`src/rtl/idct_pkg.sv`:
```
// Shared types, DPRAM layout and the fixed-point cosine table for the 8x8 IDCT stage.
package idct_pkg;

  typedef enum logic [2:0] {
    S_IDLE,
    S_P1,
    S_P1_FLUSH,
    S_P2,
    S_P2_FLUSH,
    S_DONE
  } idct_state_t;

  localparam logic [8:0] LOADED_BLOCK_OFFSET = 9'd128;
  localparam logic [8:0] RESULT_OFFSET       = 9'd192;
  localparam logic [8:0] T_OFFSET            = 9'd256;
  localparam int unsigned C_FRAC_BITS        = 12;

  // Total pass scaling is 2^(2*C_FRAC_BITS); split as 2^8 after pass 1 and 2^16 after pass 2.
  localparam int unsigned P1_SHIFT = C_FRAC_BITS - 4;
  localparam int unsigned P2_SHIFT = C_FRAC_BITS + 4;

  // C[k][n] = round(4096 * c_k * cos((2n+1)k*pi/16)), folded onto one quarter wave.
  function automatic logic signed [15:0] c_coef(input logic [2:0] k, input logic [2:0] n);
    logic [4:0]         m;
    logic [3:0]         idx;
    logic               neg;
    logic signed [15:0] mag;
    m = {1'b0, n, 1'b1} * {2'b00, k};
    if (m <= 5'd8) begin
      idx = m[3:0];
      neg = 1'b0;
    end else if (m <= 5'd16) begin
      idx = 4'(5'd16 - m);
      neg = 1'b1;
    end else if (m <= 5'd24) begin
      idx = 4'(m - 5'd16);
      neg = 1'b1;
    end else begin
      idx = 4'(5'd0 - m);
      neg = 1'b0;
    end
    case (idx)
      4'd0:    mag = 16'sd2048;
      4'd1:    mag = 16'sd2009;
      4'd2:    mag = 16'sd1892;
      4'd3:    mag = 16'sd1703;
      4'd4:    mag = 16'sd1448;
      4'd5:    mag = 16'sd1138;
      4'd6:    mag = 16'sd784;
      4'd7:    mag = 16'sd400;
      default: mag = 16'sd0;
    endcase
    if (k == 3'd0) begin
      return 16'sd1448;
    end
    return neg ? -mag : mag;
  endfunction

  // Read index bits: [8:6] = output row, [5:3] = output column, [2:0] = k.
  function automatic logic [8:0] rd_addr(input logic pass2, input logic [8:0] cnt);
    if (pass2) begin
      return T_OFFSET + {3'b000, cnt[2:0], cnt[5:3]};
    end
    return LOADED_BLOCK_OFFSET + {3'b000, cnt[8:6], cnt[2:0]};
  endfunction

endpackage

```
`src/rtl/idct_mac.sv`:
```
// Signed multiply-accumulate with per-pass output shaping (pass 1 shift, pass 2 shift + clip).
module idct_mac
  import idct_pkg::*;
(
  input  logic               clk_i,
  input  logic               rst_i,
  input  logic               en_i,
  input  logic               load_i,
  input  logic               pass2_i,
  input  logic signed [31:0] data_i,
  input  logic signed [15:0] coef_i,
  output logic        [31:0] result_o,
  output logic               clip_o
);

  logic signed [31:0] acc_q, acc_d;
  logic signed [31:0] prod;
  logic signed [31:0] sum;
  logic signed [31:0] shifted;
  logic        [7:0]  y;

  always_comb begin
    prod    = data_i * $signed({{16{coef_i[15]}}, coef_i});
    sum     = load_i ? prod : acc_q + prod;
    acc_d   = en_i ? sum : acc_q;
    shifted = pass2_i ? (sum >>> P2_SHIFT) : (sum >>> P1_SHIFT);
    if (shifted < 0) begin
      y = 8'd0;
    end else if (shifted > 255) begin
      y = 8'd255;
    end else begin
      y = shifted[7:0];
    end
    clip_o   = pass2_i && ((shifted < 0) || (shifted > 255));
    result_o = pass2_i ? {24'd0, y} : shifted;
  end

  always_ff @(posedge clk_i or posedge rst_i) begin
    if (rst_i) begin
      acc_q <= '0;
    end else begin
      acc_q <= acc_d;
    end
  end

endmodule

```
`src/rtl/idct_block_compute.sv`:
```
// 8x8 two-pass IDCT over DPRAM: T = S*C, then Y = clip(C^T*T).
// Optional IDCT_CLIP_COUNT_EN adds Clip_count, the number of clipped pass-2 samples.
module idct_block_compute
  import idct_pkg::*;
(
  input  logic        Clock_50,
  input  logic        Reset,
  input  logic        Start,
  output logic        Busy,
  output logic        Done,
  output logic [8:0]  DPRAM_read_address,
  input  logic [31:0] DPRAM_read_data,
  output logic [8:0]  DPRAM_write_address,
  output logic [31:0] DPRAM_write_data,
  output logic        DPRAM_wen
`ifdef IDCT_CLIP_COUNT_EN
  ,
  output logic [6:0]  Clip_count
`endif
);

  idct_state_t state_q, state_d;
  logic [8:0]  rd_cnt_q, rd_cnt_d;
  logic [8:0]  rd_addr_q, rd_addr_d;
  logic        dat_vld_q, dat_vld_d;
  logic [8:0]  dat_cnt_q, dat_cnt_d;
  logic [8:0]  wr_addr_q, wr_addr_d;
  logic [31:0] wr_data_q, wr_data_d;
  logic        wen_q, wen_d;
  logic        busy_q, busy_d;
  logic        done_q, done_d;
`ifdef IDCT_CLIP_COUNT_EN
  logic [6:0]  clip_cnt_q, clip_cnt_d;
`endif

  logic               addr_vld;
  logic               pass2;
  logic [2:0]         dat_k;
  logic [8:0]         rd_cnt_inc;
  logic signed [31:0] mac_data;
  logic signed [15:0] mac_coef;
  logic [31:0]        mac_result;
  logic               mac_clip;

  // Data in the current cycle belongs to the pass named by the state, flush included.
  assign addr_vld   = (state_q == S_P1) || (state_q == S_P2);
  assign pass2      = (state_q == S_P2) || (state_q == S_P2_FLUSH);
  assign dat_k      = dat_cnt_q[2:0];
  assign rd_cnt_inc = rd_cnt_q + 9'd1;
  assign mac_data   = pass2 ? DPRAM_read_data
                            : {{16{DPRAM_read_data[15]}}, DPRAM_read_data[15:0]};
  assign mac_coef   = c_coef(dat_k, pass2 ? dat_cnt_q[8:6] : dat_cnt_q[5:3]);

  idct_mac u_mac (
    .clk_i    (Clock_50),
    .rst_i    (Reset),
    .en_i     (dat_vld_q),
    .load_i   (dat_k == 3'd0),
    .pass2_i  (pass2),
    .data_i   (mac_data),
    .coef_i   (mac_coef),
    .result_o (mac_result),
    .clip_o   (mac_clip)
  );

`ifndef IDCT_CLIP_COUNT_EN
  logic unused_clip;
  assign unused_clip = mac_clip;
`endif

  always_comb begin
    state_d   = state_q;
    rd_cnt_d  = rd_cnt_q;
    rd_addr_d = rd_addr_q;
    dat_vld_d = addr_vld;
    dat_cnt_d = rd_cnt_q;
    wr_addr_d = wr_addr_q;
    wr_data_d = wr_data_q;
    wen_d     = 1'b0;
    busy_d    = busy_q;
    done_d    = 1'b0;
`ifdef IDCT_CLIP_COUNT_EN
    clip_cnt_d = clip_cnt_q;
`endif

    unique case (state_q)
      S_IDLE: begin
        if (Start) begin
          state_d   = S_P1;
          rd_cnt_d  = 9'd0;
          rd_addr_d = rd_addr(1'b0, 9'd0);
          busy_d    = 1'b1;
`ifdef IDCT_CLIP_COUNT_EN
          clip_cnt_d = 7'd0;
`endif
        end
      end
      S_P1: begin
        if (rd_cnt_q == 9'd511) begin
          state_d = S_P1_FLUSH;
        end else begin
          rd_cnt_d  = rd_cnt_inc;
          rd_addr_d = rd_addr(1'b0, rd_cnt_inc);
        end
      end
      S_P1_FLUSH: begin
        // Leave once the last T write is on the bus and no read data is pending.
        if (!dat_vld_q && wen_q) begin
          state_d   = S_P2;
          rd_cnt_d  = 9'd0;
          rd_addr_d = rd_addr(1'b1, 9'd0);
        end
      end
      S_P2: begin
        if (rd_cnt_q == 9'd511) begin
          state_d = S_P2_FLUSH;
        end else begin
          rd_cnt_d  = rd_cnt_inc;
          rd_addr_d = rd_addr(1'b1, rd_cnt_inc);
        end
      end
      S_P2_FLUSH: begin
        if (!dat_vld_q && wen_q) begin
          state_d = S_DONE;
          done_d  = 1'b1;
        end
      end
      S_DONE: begin
        state_d = S_IDLE;
        busy_d  = 1'b0;
      end
      default: begin
        state_d = S_IDLE;
        busy_d  = 1'b0;
      end
    endcase

    // k=7 data completes an output: write it while the next output's reads continue.
    if (dat_vld_q && (dat_k == 3'd7)) begin
      wen_d     = 1'b1;
      wr_addr_d = (pass2 ? RESULT_OFFSET : T_OFFSET) + {3'b000, dat_cnt_q[8:3]};
      wr_data_d = mac_result;
`ifdef IDCT_CLIP_COUNT_EN
      if (mac_clip) begin
        clip_cnt_d = clip_cnt_q + 7'd1;
      end
`endif
    end
  end

  always_ff @(posedge Clock_50 or posedge Reset) begin
    if (Reset) begin
      state_q   <= S_IDLE;
      rd_cnt_q  <= '0;
      rd_addr_q <= '0;
      dat_vld_q <= 1'b0;
      dat_cnt_q <= '0;
      wr_addr_q <= '0;
      wr_data_q <= '0;
      wen_q     <= 1'b0;
      busy_q    <= 1'b0;
      done_q    <= 1'b0;
`ifdef IDCT_CLIP_COUNT_EN
      clip_cnt_q <= '0;
`endif
    end else begin
      state_q   <= state_d;
      rd_cnt_q  <= rd_cnt_d;
      rd_addr_q <= rd_addr_d;
      dat_vld_q <= dat_vld_d;
      dat_cnt_q <= dat_cnt_d;
      wr_addr_q <= wr_addr_d;
      wr_data_q <= wr_data_d;
      wen_q     <= wen_d;
      busy_q    <= busy_d;
      done_q    <= done_d;
`ifdef IDCT_CLIP_COUNT_EN
      clip_cnt_q <= clip_cnt_d;
`endif
    end
  end

  assign Busy                = busy_q;
  assign Done                = done_q;
  assign DPRAM_read_address  = rd_addr_q;
  assign DPRAM_write_address = wr_addr_q;
  assign DPRAM_write_data    = wr_data_q;
  assign DPRAM_wen           = wen_q;
`ifdef IDCT_CLIP_COUNT_EN
  assign Clip_count          = clip_cnt_q;
`endif

endmodule
```
`config.mk`:
```
export PLATFORM = asap7
export DESIGN_NAME = idct_block_compute
export DESIGN_NICKNAME = d
export VERILOG_FILES = /design/src/rtl/idct_pkg.sv /design/src/rtl/idct_mac.sv /design/src/rtl/idct_block_compute.sv
export SDC_FILE = /design/constraint.sdc
export NUM_CORES = 1
export LEC_CHECK = 0
export BUFFER_PORTS_ARGS = -buffer_cell BUFx2_ASAP7_75t_R
export CAP_MARGIN = 40
export CORE_MARGIN = 1.5
export CORE_UTILIZATION = 60
export CORNER = TC
export CTS_BUF_LIST = BUFx16f_ASAP7_75t_R
export DETAILED_ROUTE_END_ITERATION = 8
export PLACE_DENSITY = 0.81
export SLEW_MARGIN = 20
export SYNTH_ARGS = -nofsm -noshare
export SYNTH_HDL_FRONTEND = slang
export SYNTH_HIERARCHICAL = 1
export SYNTH_MINIMUM_KEEP_SIZE = 0
export SYNTH_SLANG_ARGS = --single-unit
export TNS_END_PERCENT = 30
```
`constraint.sdc`:
```
# times in ps, capacitances in fF
create_clock -name Clock_50 -period 2350 [get_ports Clock_50]
set_input_delay 470 -clock Clock_50 [delete_from_list [all_inputs] [get_ports Clock_50]]
set_output_delay 470 -clock Clock_50 [all_outputs]
set_load 2 [all_outputs]
```
Yosys cells after proc, flatten, opt, wreduce, memory -nomap -nowiden:

Memory sizes are Yosys's and may differ from the RTL's.
Index checks and enable logic that the tools add are counted.

* register bits after elaboration: 107
* memory bits (read-only): 96
* bits of input ports: 35
* output and inout bits: 53
* logic and storage cells: 97
* memories kept: 1

Memory list
* (no name shown): depth 8, width 12, rd ports 1, clocked after memory_dff 0, wr ports 0, RTL line idct_pkg.sv:42 `case (idx)`

* add/sub/neg operators: 9
* $mul: 2
* order comparisons: 5
* eq/ne operators: 14
* mux-type cells: 39
* bitwise logic cells: 1
* reductions and logical operators: 15

Operators by type and width (number)
* 32-bit two-way mux: 3
* 9-bit two-way mux: 8
* 16-bit two-way mux: 4
* 9-bit one-hot mux with 4 select lines: 1
* 32-bit adder: 1
* 32-bit by 16-bit multiplier with 32-bit output: 1
* 9-bit one-hot mux with 3 select lines: 1
* 24-bit by 9-bit greater-than comparator with 1-bit output (second input constant): 1
* 24-bit by 1-bit less-than comparator with 1-bit output (second input constant): 1
* 23-bit two-way mux: 1
* 3-bit two-way mux: 6
* 8-bit two-way mux: 2
* 16-bit negator: 1
* 3-bit one-hot mux with 5 select lines: 1
* 4-bit two-way mux: 3
* 5-bit <= comparator (second input constant): 2
* 2-bit inequality test (second input constant): 5
* 5-bit AND reduction: 2
* 8-bit by 6-bit adder with 9-bit output (first input constant): 1
* 9-bit by 1-bit adder with 9-bit output (second input constant): 1
* 9-bit by 6-bit adder with 9-bit output: 1
* 9-bit by 6-bit adder with 9-bit output (first input constant): 1
* 9-bit equality test (second input constant): 1
* 1-bit two-way mux: 8
* other kinds (20): 28

Logic depth before layout (Yosys ltp):

Gate-level depths: netlist of run 1.
An unclocked memory read counts as a cell.

* word-level depth: 21
* gate-level depth with buffers: 55
* gate-level depth less buffers: 46

Cells and area by module:

Netlist of run 1, hierarchy kept.

Modules (own cells, without submodules)
* idct_mac: instances 1, cells each 2547, area an instance 272.252 um^2, sequential area each 12.131 um^2
* idct_block_compute: instances 1, cells each 479, area an instance 64.575 um^2, sequential area each 27.673 um^2

Worst setup path after synthesis of run 1:

OpenSTA, ideal clock, no wires.

* path type: flip-flop to flip-flop
* start point: reg state_q[1]
* end point: reg wr_data_q[24] (netlist: DPRAM_write_data[24])
* library setup time: 8.4 ps
* arrival time: 1802.1 ps
* data required time: 2341.6 ps
* slack: 539.5 ps
* stages on the path, launching flop included: 55
* buffers on the path: 10
* period minus slack after synthesis: 1810.5 ps
* cell sequence: DFFASRHQNx1 BUFx6f INVx2 OR3x1 AO22x1 BUFx2 AO21x1 FAx1 INVx1 OR3x1 FAx1 BUFx2 OR2x2 AO221x1 OA211x2 OR3x1 OR3x1 OAI21x1 [19 not listed] AO31x2 AO221x1 BUFx3 OA211x2 OR3x1 OR5x1 AO211x2 OR3x1 OA21x2 AO211x2 AO21x1 AOI21x1 XNOR2x2 BUFx2 AND2x2 BUFx2 OR2x2 OA21x2

* cells in the longest elaborated chain, start to end: 17
* elaborated cells between the ends (all ways): 27
* classes of those cells: add/sub: 5; mul: 2; order compare: 3; eq/ne: 2; mux: 13; reduce/logical: 1; memory: 1

Ends and longest elaborated chain
* start, declared: RTL line idct_block_compute.sv:22 `idct_state_t state_q, state_d;`
* start signal, assigned: RTL line idct_block_compute.sv:167 `state_q <= state_d;`
* 3-bit by 2-bit equality test with 1-bit output / 3-bit equality test (equally long branches): RTL line idct_block_compute.sv:47 `assign pass2 = (state_q == S_P2) || (state_q == S_P2_FLUSH);`
* 1-bit logical OR (*): RTL line idct_block_compute.sv:47
* 3-bit two-way mux (*): RTL line idct_block_compute.sv:52 `assign mac_coef = c_coef(dat_k, pass2 ? dat_cnt_q[8:6] : dat_cnt_q[5:3]);`
* 4-bit by 3-bit multiplier with 5-bit output (*): RTL line idct_pkg.sv:28 `m = {1'b0, n, 1'b1} * {2'b00, k};`
* 1-bit by 4-bit subtractor with 4-bit output (tied with other cells): RTL line idct_pkg.sv:33, idct_pkg.sv:39
* 4-bit two-way mux: RTL line idct_pkg.sv:35 `end else if (m <= 5'd24) begin`
* 4-bit two-way mux: RTL line idct_pkg.sv:32 `end else if (m <= 5'd16) begin`
* 4-bit two-way mux: RTL line idct_pkg.sv:29 `if (m <= 5'd8) begin`
* [2 not listed]
* 16-bit negator: RTL line idct_pkg.sv:56 `return neg ? -mag : mag;`
* 16-bit two-way mux (*) (2 in series): RTL line idct_pkg.sv:56
* via mac_coef[2]: RTL line idct_block_compute.sv:41 `logic signed [15:0] mac_coef;`
* 32-bit by 16-bit multiplier with 32-bit output (*): RTL line idct_mac.sv:23 `prod = data_i * $signed({{16{coef_i[15]}}, coef_i});`
* 32-bit adder: RTL line idct_mac.sv:24 `sum = load_i ? prod : acc_q + prod;`
* 32-bit two-way mux (*): RTL line idct_mac.sv:24
* 32-bit two-way mux (*): RTL line idct_mac.sv:35 `result_o = pass2_i ? {24'd0, y} : shifted;`
* via mac_result[24]: RTL line idct_block_compute.sv:42 `logic [31:0] mac_result;`
* end signal, assigned: RTL line idct_block_compute.sv:173 `wr_data_q <= wr_data_d;`
* end, declared: RTL line idct_block_compute.sv:28 `logic [31:0] wr_data_q, wr_data_d;`

Mark *: on every way through the listed nets, which the timed path passes. The rest lies on a longest branch.
A chain may end at the register's enable or synchronous reset.

Worst setup path after layout of run 1:

* start point: reg state_q[1]
* end point: reg wr_data_q[7] (netlist: DPRAM_write_data[7])

* cells in the longest elaborated chain, start to end: 21
* elaborated cells between the ends (all ways): 32
* classes of those cells: add/sub: 5; mul: 2; order compare: 5; eq/ne: 2; mux: 16; reduce/logical: 1; memory: 1

Ends and longest elaborated chain
* 3-bit by 2-bit equality test with 1-bit output / 3-bit equality test (equally long branches): RTL line idct_block_compute.sv:47
* 1-bit logical OR (*): RTL line idct_block_compute.sv:47
* 3-bit two-way mux (*): RTL line idct_block_compute.sv:52
* 4-bit by 3-bit multiplier with 5-bit output (*): RTL line idct_pkg.sv:28
* 1-bit by 4-bit subtractor with 4-bit output (tied with other cells): RTL line idct_pkg.sv:33, idct_pkg.sv:39
* 4-bit two-way mux: RTL line idct_pkg.sv:35
* 4-bit two-way mux: RTL line idct_pkg.sv:32
* 4-bit two-way mux: RTL line idct_pkg.sv:29
* [5 not listed]
* via mac_coef[1]: RTL line idct_block_compute.sv:41
* [1 not listed]
* 32-bit adder: RTL line idct_mac.sv:24
* 32-bit two-way mux (*): RTL line idct_mac.sv:24
* 23-bit two-way mux: RTL line idct_mac.sv:26 `shifted = pass2_i ? (sum >>> P2_SHIFT) : (sum >>> P1_SHIFT);`
* 24-bit by 9-bit greater-than comparator with 1-bit output: RTL line idct_mac.sv:29 `end else if (shifted > 255) begin`
* 8-bit two-way mux: RTL line idct_mac.sv:29
* 8-bit two-way mux: RTL line idct_mac.sv:27 `if (shifted < 0) begin`
* 32-bit two-way mux (*): RTL line idct_mac.sv:35
* via mac_result[7]: RTL line idct_block_compute.sv:42

Marks and branches as above.

==> results of run 1 <==
==> metal layers <==
| layer | track usage, % | vias to the layer above | share of wire [%] |
|---|---|---|---|
| M2 | 26.5 | 13711 | 34 |
| M3 | 26.3 | 1527 | 55 |
| M6 | 0 | 0 | 0 |
| M5 | 1.29 | 0 | 1.4 |
| M1 | - | 8847 | - |
| M4 | 1.78 | 106 | 9.8 |
| M7 | 0 | - | 0 |
==> worst register-to-register path, delay by kind of cell (launching register included) <==
family | cells | stage delay, ps
fa+ha+maj | 6 | 518
buf+inv | 8 | 287
xor+xnor | 3 | 127
simple gates | 16 | 706
compound gates | 11 | 477
flops | 1 | 113
==> final timing paths <==
check                                                        from  slack, ps                                 to
worst max-delay path                       state_q[1]$_DFFE_PP0P_        115    DPRAM_write_data[7]$_DFFE_PP0P_
worst min-delay path            DPRAM_read_address[0]$_DFFE_PP0P_         57  DPRAM_read_address[0]$_DFFE_PP0P_
worst max register to register             state_q[1]$_DFFE_PP0P_        115    DPRAM_write_data[7]$_DFFE_PP0P_
worst min register to register  DPRAM_read_address[0]$_DFFE_PP0P_         57  DPRAM_read_address[0]$_DFFE_PP0P_
max in group asynchronous                                   Reset       1769           dat_cnt_d[2]$_DFFE_PP0P_
min in group asynchronous                                   Reset        447   DPRAM_write_data[29]$_DFFE_PP0P_
==> registers in the layout, summed over array words and instances, names as in the netlist <==
register,count
state_q,3
Done,1
DPRAM_wen,1
DPRAM_read_address,8
Busy,1
dat_cnt_d,9
dat_cnt_q,9
DPRAM_write_address,8
u_mac/acc_q,32
dat_vld_q,1
DPRAM_write_data,32
==> metrics by stage <==
stage	setup slack, ps	cells
after floorplan	542	3123
after global placement	59.2	3235
after detailed placement	150	3240
after CTS	142	3256
after global routing	38.1	3256
final	115	3256
==> cell type report <==
cell class                      count  area (µm²)  share of cell area, %
Inverter                          651        28.6                   8.27
Tie cell                          106        4.64                   1.34
Tap cell                          174        5.07                   1.47
Sequential cell                   105        39.8                   11.5
Clock inverter                      7        1.14                  0.329
Timing Repair Buffer              102        7.76                   2.24
Clock buffer                        9        2.89                  0.835
Multi-Input combinational cell   2102         256                   74.0
==> flow_results.org, run 1 <==
** Route
- Number of routed nets with antenna violations :: 0
- Wirelength, routed :: 6.77 mm
- Detailed routing placed a total of 3.70 mm of wire on M3.
- After detailed routing, the wire length on M2 is 2.31 mm.
- Router iterations before antenna repair :: 4
- Dividing the detail-routed wire length by the instance count gives 2.08 µm.
- Detailed routing inserted a total of 24191 vias.
- Drt via density :: 7.43
- Detailed routing placed a total of 664 µm of wire on M4.
- Number of DRC markers in iteration 0 :: 688
- Post-route DRC :: 0

** Global routing
- The first global-routing pass estimated 11.1 mm of wire.
- In the global route stage, overall resource usage came out at 11.6%.
- For this run the aggregate overflow at the end of global routing stands at 0.
- Number of global-route vias before repair :: 23144
- Maximum number of pins on one net before global-route repair :: 90

** STA
- Setup violations remaining at the end of the flow were counted as 0.
- Hold Worst Slack :: 56.6 ps
- The worst pin sits at a relative slew slack of 25.6%.
- Final hold viol count :: 0
- Clock Skew :: 7.10 ps
- Clock period minus worst slack :: 2235 ps
- Final worst-path cycle share :: 95.1%
- RSZ-0062 raised after global routing :: false
- Fmax :: 447 MHz
- Adding up every negative setup slack in the final design gives 0 ps.
- For the pin with the worst max-slew slack, the measured transition is 238 ps.
- The final number of max-transition violations is 0.

** CTS
- After clock tree synthesis, the clock-pin slew on the worst setup and hold paths is 15 ps.
- Largest buffer count on any clock path :: 2
- At the later pin of the worst-skew pair, clock insertion delay measures 55 ps.
- TritonCTS created 9 clock buffers.
- The H-tree generated during clock tree synthesis spans 3 levels.
- Buffers inserted to repair hold after CTS numbered 0.
- CTS sink count :: 105
- TritonCTS clock tree :: built
- Post-CTS timing repair inserted 0 buffers for setup.
- Clock tree root buffer cell :: BUFx16f
- Number of gates given a new drive strength after cts :: 0

** Worst hold path
- Counting instances, the worst hold path has a depth of 1.
- The min-delay analysis places its worst path in the category flop to flop.

** Floorplanning
- Number of primary I/O pins :: 88
- The core region is 556 µm².
- The die covers 711 µm².
- In this run the core area contains 87 standard-cell rows.
- Die H :: 26.7 µm
- Starting density of the core :: 60.5%
- Horizontal die dimension :: 26.7 µm

** Final layout
- Nets :: 3418
- Leaving out fill and tap cells, the most frequent cell in the layout is INVx1.
- After routing the design area is 346 µm².
- P&R area growth vs syn :: 2.82%
- Share of layout cells above drive strength 1 :: 33.7%
- The repair_antennas step left the layout with diodes totalling 0.
- Fill cells in the final layout number 2926.
- The library cells used most frequently in the layout, excluding fill and tap cells, are INVx1, AND2x2, FAx1.
- Once layout is complete, the utilization of the core stands at 62.2%.

** Worst setup path
- Along the worst path, the maximum fanout reaches 32.
- Among cell families on the critical path, the largest total delay comes from simple AND/OR/NAND/NOR gates.
- Cell depth of the worst flop-to-flop path :: 44
- Crit. path cell count :: 44
- Among all stages on the critical path, the largest delay is contributed by FAx1.
- The worst setup path is launched from a flop.
- CP dominant cell by count :: FAx1
- The worst setup path is captured at a flop.
- Worst Path Class, Setup :: flop to flop
- The number of buffers and inverters on the critical path is 8.
- Worst Path Arrival :: 2280 ps
- For the worst setup path, the data required time is 2395 ps.
- CP max stage delay :: 142 ps

** Yosys
- For this run, the number of Yosys warnings is 33.
- In this run the mean area of a mapped cell was 0.111 µm².
- After synthesis the cells add up to 336 µm².
- The cell count after synthesis came out at 3020.

** Flow run
- Across the run, the number of max-cap violations was 0.

** Placement
- Port Buffer Count :: 86
- Placed inst area :: 342 µm²
- The wire-length estimate of the detail-placed layout is 5.62 mm.
- The congestion estimate from routability-driven global placement came to 0.589.

** Run status
- Run status :: finished clean
Power of run 1 is left out: the tool's default activity adds up to more than one toggle a clock period on the data nets, which glitch-free logic cannot reach.
==> inputs of run 2 (changes only) <==
- PLACE_DENSITY: 0.81 -> unset
- PLACE_DENSITY_LB_ADDON: unset -> 0.15
==> run 2 against run 1 <==
Effect of this change:
- setup slack lost 7.9 ps
- flip-flop and latch count unchanged
- critical path depth did not move
- register-to-register slack worse by 8 ps
- clock skew shrank 0.31 ps
- cell count hardly changed
==> flow_results.org, run 2 (synthesis results as in run 1) <==
** Global routing
- The total grt overflow was 0 (unchanged).
- The pin count of the biggest net entering global routing was 90 (unchanged).
- The M2 track demand over resource in global routing came to 27.1% (+0.60 points).
- The number of global-route vias before repair is 23002 (-0.61%).
- Global routing M3 resource utilization :: 26.2% (-0.12 points)
- In this run the most used layer during global routing was M2.
- The global-route wire length before repair came to 11.2 mm (+0.24%).
- The M4 usage was 1.97% (+0.19 points).
- GRT Total Usage :: 11.8% (+0.16 points)

** Worst setup path
- The worst reg-to-reg setup slack came to 107 ps (-8 ps).
- The combined buffer and inverter count along the critical path came to 8 (unchanged).
- Largest fanout on the critical path :: 32 (unchanged)
- Worst EP required :: 2398 ps (+3 ps)
- CP max stage delay :: 141 ps (about the same)
- Grouping stages by cell kind, the critical path spends the most delay in simple AND/OR/NAND/NOR gates.
- The worst register-to-register path begins at state_q[1]$_DFFE_PP0P_.
- The worst register-to-register path ends at DPRAM_write_data[2]$_DFFE_PP0P_.
- Critical path endpoint category :: flop
- The worst setup path is launched from a flop.
- The data arrival time of the worst path was 2291 ps (+11 ps).
- Highest-delay cell along the critical path :: FAx1
- The logic depth of the worst register-to-register path came to 44 (unchanged).
- Worst Path Class, Setup :: flop to flop
- CP dominant cell by count :: FAx1

** Route
- Total M3 wirelength after detailed routing :: 3.69 mm (-0.38%)
- The post-detailed-route via-to-cell ratio came to 7.40 (-0.41%).
- The post-route antenna net violation count came to 0 (unchanged).
- Post-route DRC :: 0 (unchanged)
- Number of DRC markers in iteration 0 :: 630 (-8.4%)
- The length of the first detailed-routing pass in iterations is 6 (+2).
- WL M4 :: 609 µm (-8.3%)
- The total via count after detailed routing is 24115 (-0.31%).
- The routed length per placed instance was 2.10 µm (+1.1%).
- The detailed-route wire length is 6.85 mm (+1.2%).
- The wire length the detailed router placed on M2 came to 2.45 mm (+6.1%).

** CTS
- Clock network latency to the later pin of the worst-skew pair :: 58 ps (+3 ps)
- CTS sink count :: 105 (unchanged)
- The quantity of hold-fixing buffers added after cts came to 0 (unchanged).
- The post-CTS setup-driven buffer insertion count was 0 (unchanged).
- TritonCTS built the clock tree.
- Number of buffers added by the clock tree synthesis step :: 9 (unchanged)
- Clock tree synthesis selected as its root buffer the cell BUFx16f.
- The H-tree depth reported by CTS came to 3 (unchanged).
- CTS clk-pin slew, worst paths :: 17 ps (+2 ps)
- The maximum clock insertion buffer count is 2 (unchanged).
- Number of gates given a new drive strength after cts :: 0 (unchanged)

** Floorplanning
- The die outline area is 711 µm² (unchanged).
- The I/O pin total is 88 (unchanged).
- The core area came to 556 µm² (unchanged).
- The horizontal die dimension is 26.7 µm (unchanged).
- Number of standard-cell rows in the floorplan :: 87 (unchanged)
- Starting density of the core :: 60.5% (unchanged)
- Die H :: 26.7 µm (unchanged)

** STA
- The final number of max-transition violations came to 0 (unchanged).
- Final worst-path cycle share :: 95.5% (+0.34 points)
- The final hold violation count was 0 (unchanged).
- Worst slew margin :: 28.7% (+3.1 points)
- The final sum of negative setup slack is 0 ps (unchanged).
- Fmax :: 446 MHz (-0.35%)
- Slew at the pin closest to its max-slew limit :: 228 ps (-9.86 ps)
- Clock Skew :: 6.79 ps (-0.313 ps)
- The number of setup violations in the final report was 0 (unchanged).
- The minimum period implied by the final worst setup slack is 2243 ps (+7.88 ps).
- The final setup slack of the worst path was 107 ps (-7.88 ps).
- RSZ-0062 raised after global routing :: false

** Final layout
- The final net count was 3421 (+0.088%).
- The library cells used most frequently in the layout, excluding fill and tap cells, are INVx1, AND2x2, FAx1.
- Share of layout cells above drive strength 1 :: 33.8% (+0.097 points)
- The library cell used most frequently in the layout, excluding fill and tap cells, is INVx1.
- The post-route cell area was 346 µm² (+0.21%).
- The total of fill cells in the finished design is 3069 (+4.9%).
- Footprint of the flip-flops and latches :: 39.8 µm² (unchanged)
- Area of combinational cells with multiple inputs :: 256 µm² (unchanged)
- Antenna cell count :: 0 (unchanged)
- Compared with the post-synthesis result, the final layout area differs by 3.04%.

** Placement
- Pre-CTS WS :: 140 ps (-9.43 ps)
- HPWL after detailed placement :: 5.63 mm (+0.23%)
- Placed inst area :: 342 µm² (+0.21%)
- The number of buffers added on ports was 86 (unchanged).
- GPL Wtd Cong :: 0.575 (-2.3%)

** Flow run
- The count of maximum capacitance violations is 0 (unchanged).

** Worst hold path
- Hold Path Class :: flop to flop
- Source of the worst hold timing path :: dat_cnt_d[4]$_DFFE_PP0P_
- WHS Endpoint :: dat_cnt_q[4]$_DFF_PP0_
- Hold depth :: 1 (unchanged)

** Run status
- The run finished with clean final reports.
==> run 2: changes by cell type in the layout (fill, tap and decap cells not counted) <==
cell          delta
BUFx6f           -1
BUFx16f          +2
INVx3            +1
INVx2            +1
INVx4            -2
CKINVDCx6p67     +1
BUFx4f           +1
INVx5            +1
INVx1            -1
BUFx3            +1
CKINVDCx5p33     -1
==> run 2: routing by layer <==
layer,vias to the layer above,share of wire (%)
M5,0,1.4
M4,85,8.9
M6,0,0
M2,13902,36
M7,-,0
M3,1272,54
M1,8856,-
==> run 2: worst max-delay path by stage <==
stage	startpoint	end	slack, ps	cells past startpoint
after detailed placement	state_q[1]$_DFFE_PP0P_	DPRAM_write_data[5]$_DFFE_PP0P_	140	44
after global routing	state_q[1]$_DFFE_PP0P_	DPRAM_write_data[4]$_DFFE_PP0P_	54	44
after floorplan	state_q[1]$_DFFE_PP0P_	DPRAM_write_data[24]$_DFFE_PP0P_	542	54
after global placement	state_q[1]$_DFFE_PP0P_	DPRAM_write_data[2]$_DFFE_PP0P_	54	42
final	state_q[1]$_DFFE_PP0P_	DPRAM_write_data[2]$_DFFE_PP0P_	107	44
after CTS	state_q[1]$_DFFE_PP0P_	DPRAM_write_data[2]$_DFFE_PP0P_	134	44
==> run 2: cell type report <==
type | count | share of cell area, %
Multi-Input combinational cell | 2102 | 73.8
Sequential cell | 105 | 11.5
Inverter | 651 | 8.26
Timing Repair Buffer | 105 | 2.44
Tap cell | 174 | 1.46
Tie cell | 106 | 1.34
Clock buffer | 9 | 0.833
Clock inverter | 7 | 0.337
==> run 2: metrics by stage <==
step                hold WS, ps  instances  util (%)
floorplan                  54.8       3123         -
global route               59.0       3259      62.3
finish                     57.3       3259      62.3
detailed placement         56.8       3243      61.6
global placement           56.6       3236      61.4
CTS                        57.3       3259      62.3
Power of run 2 is left out for the same reason.
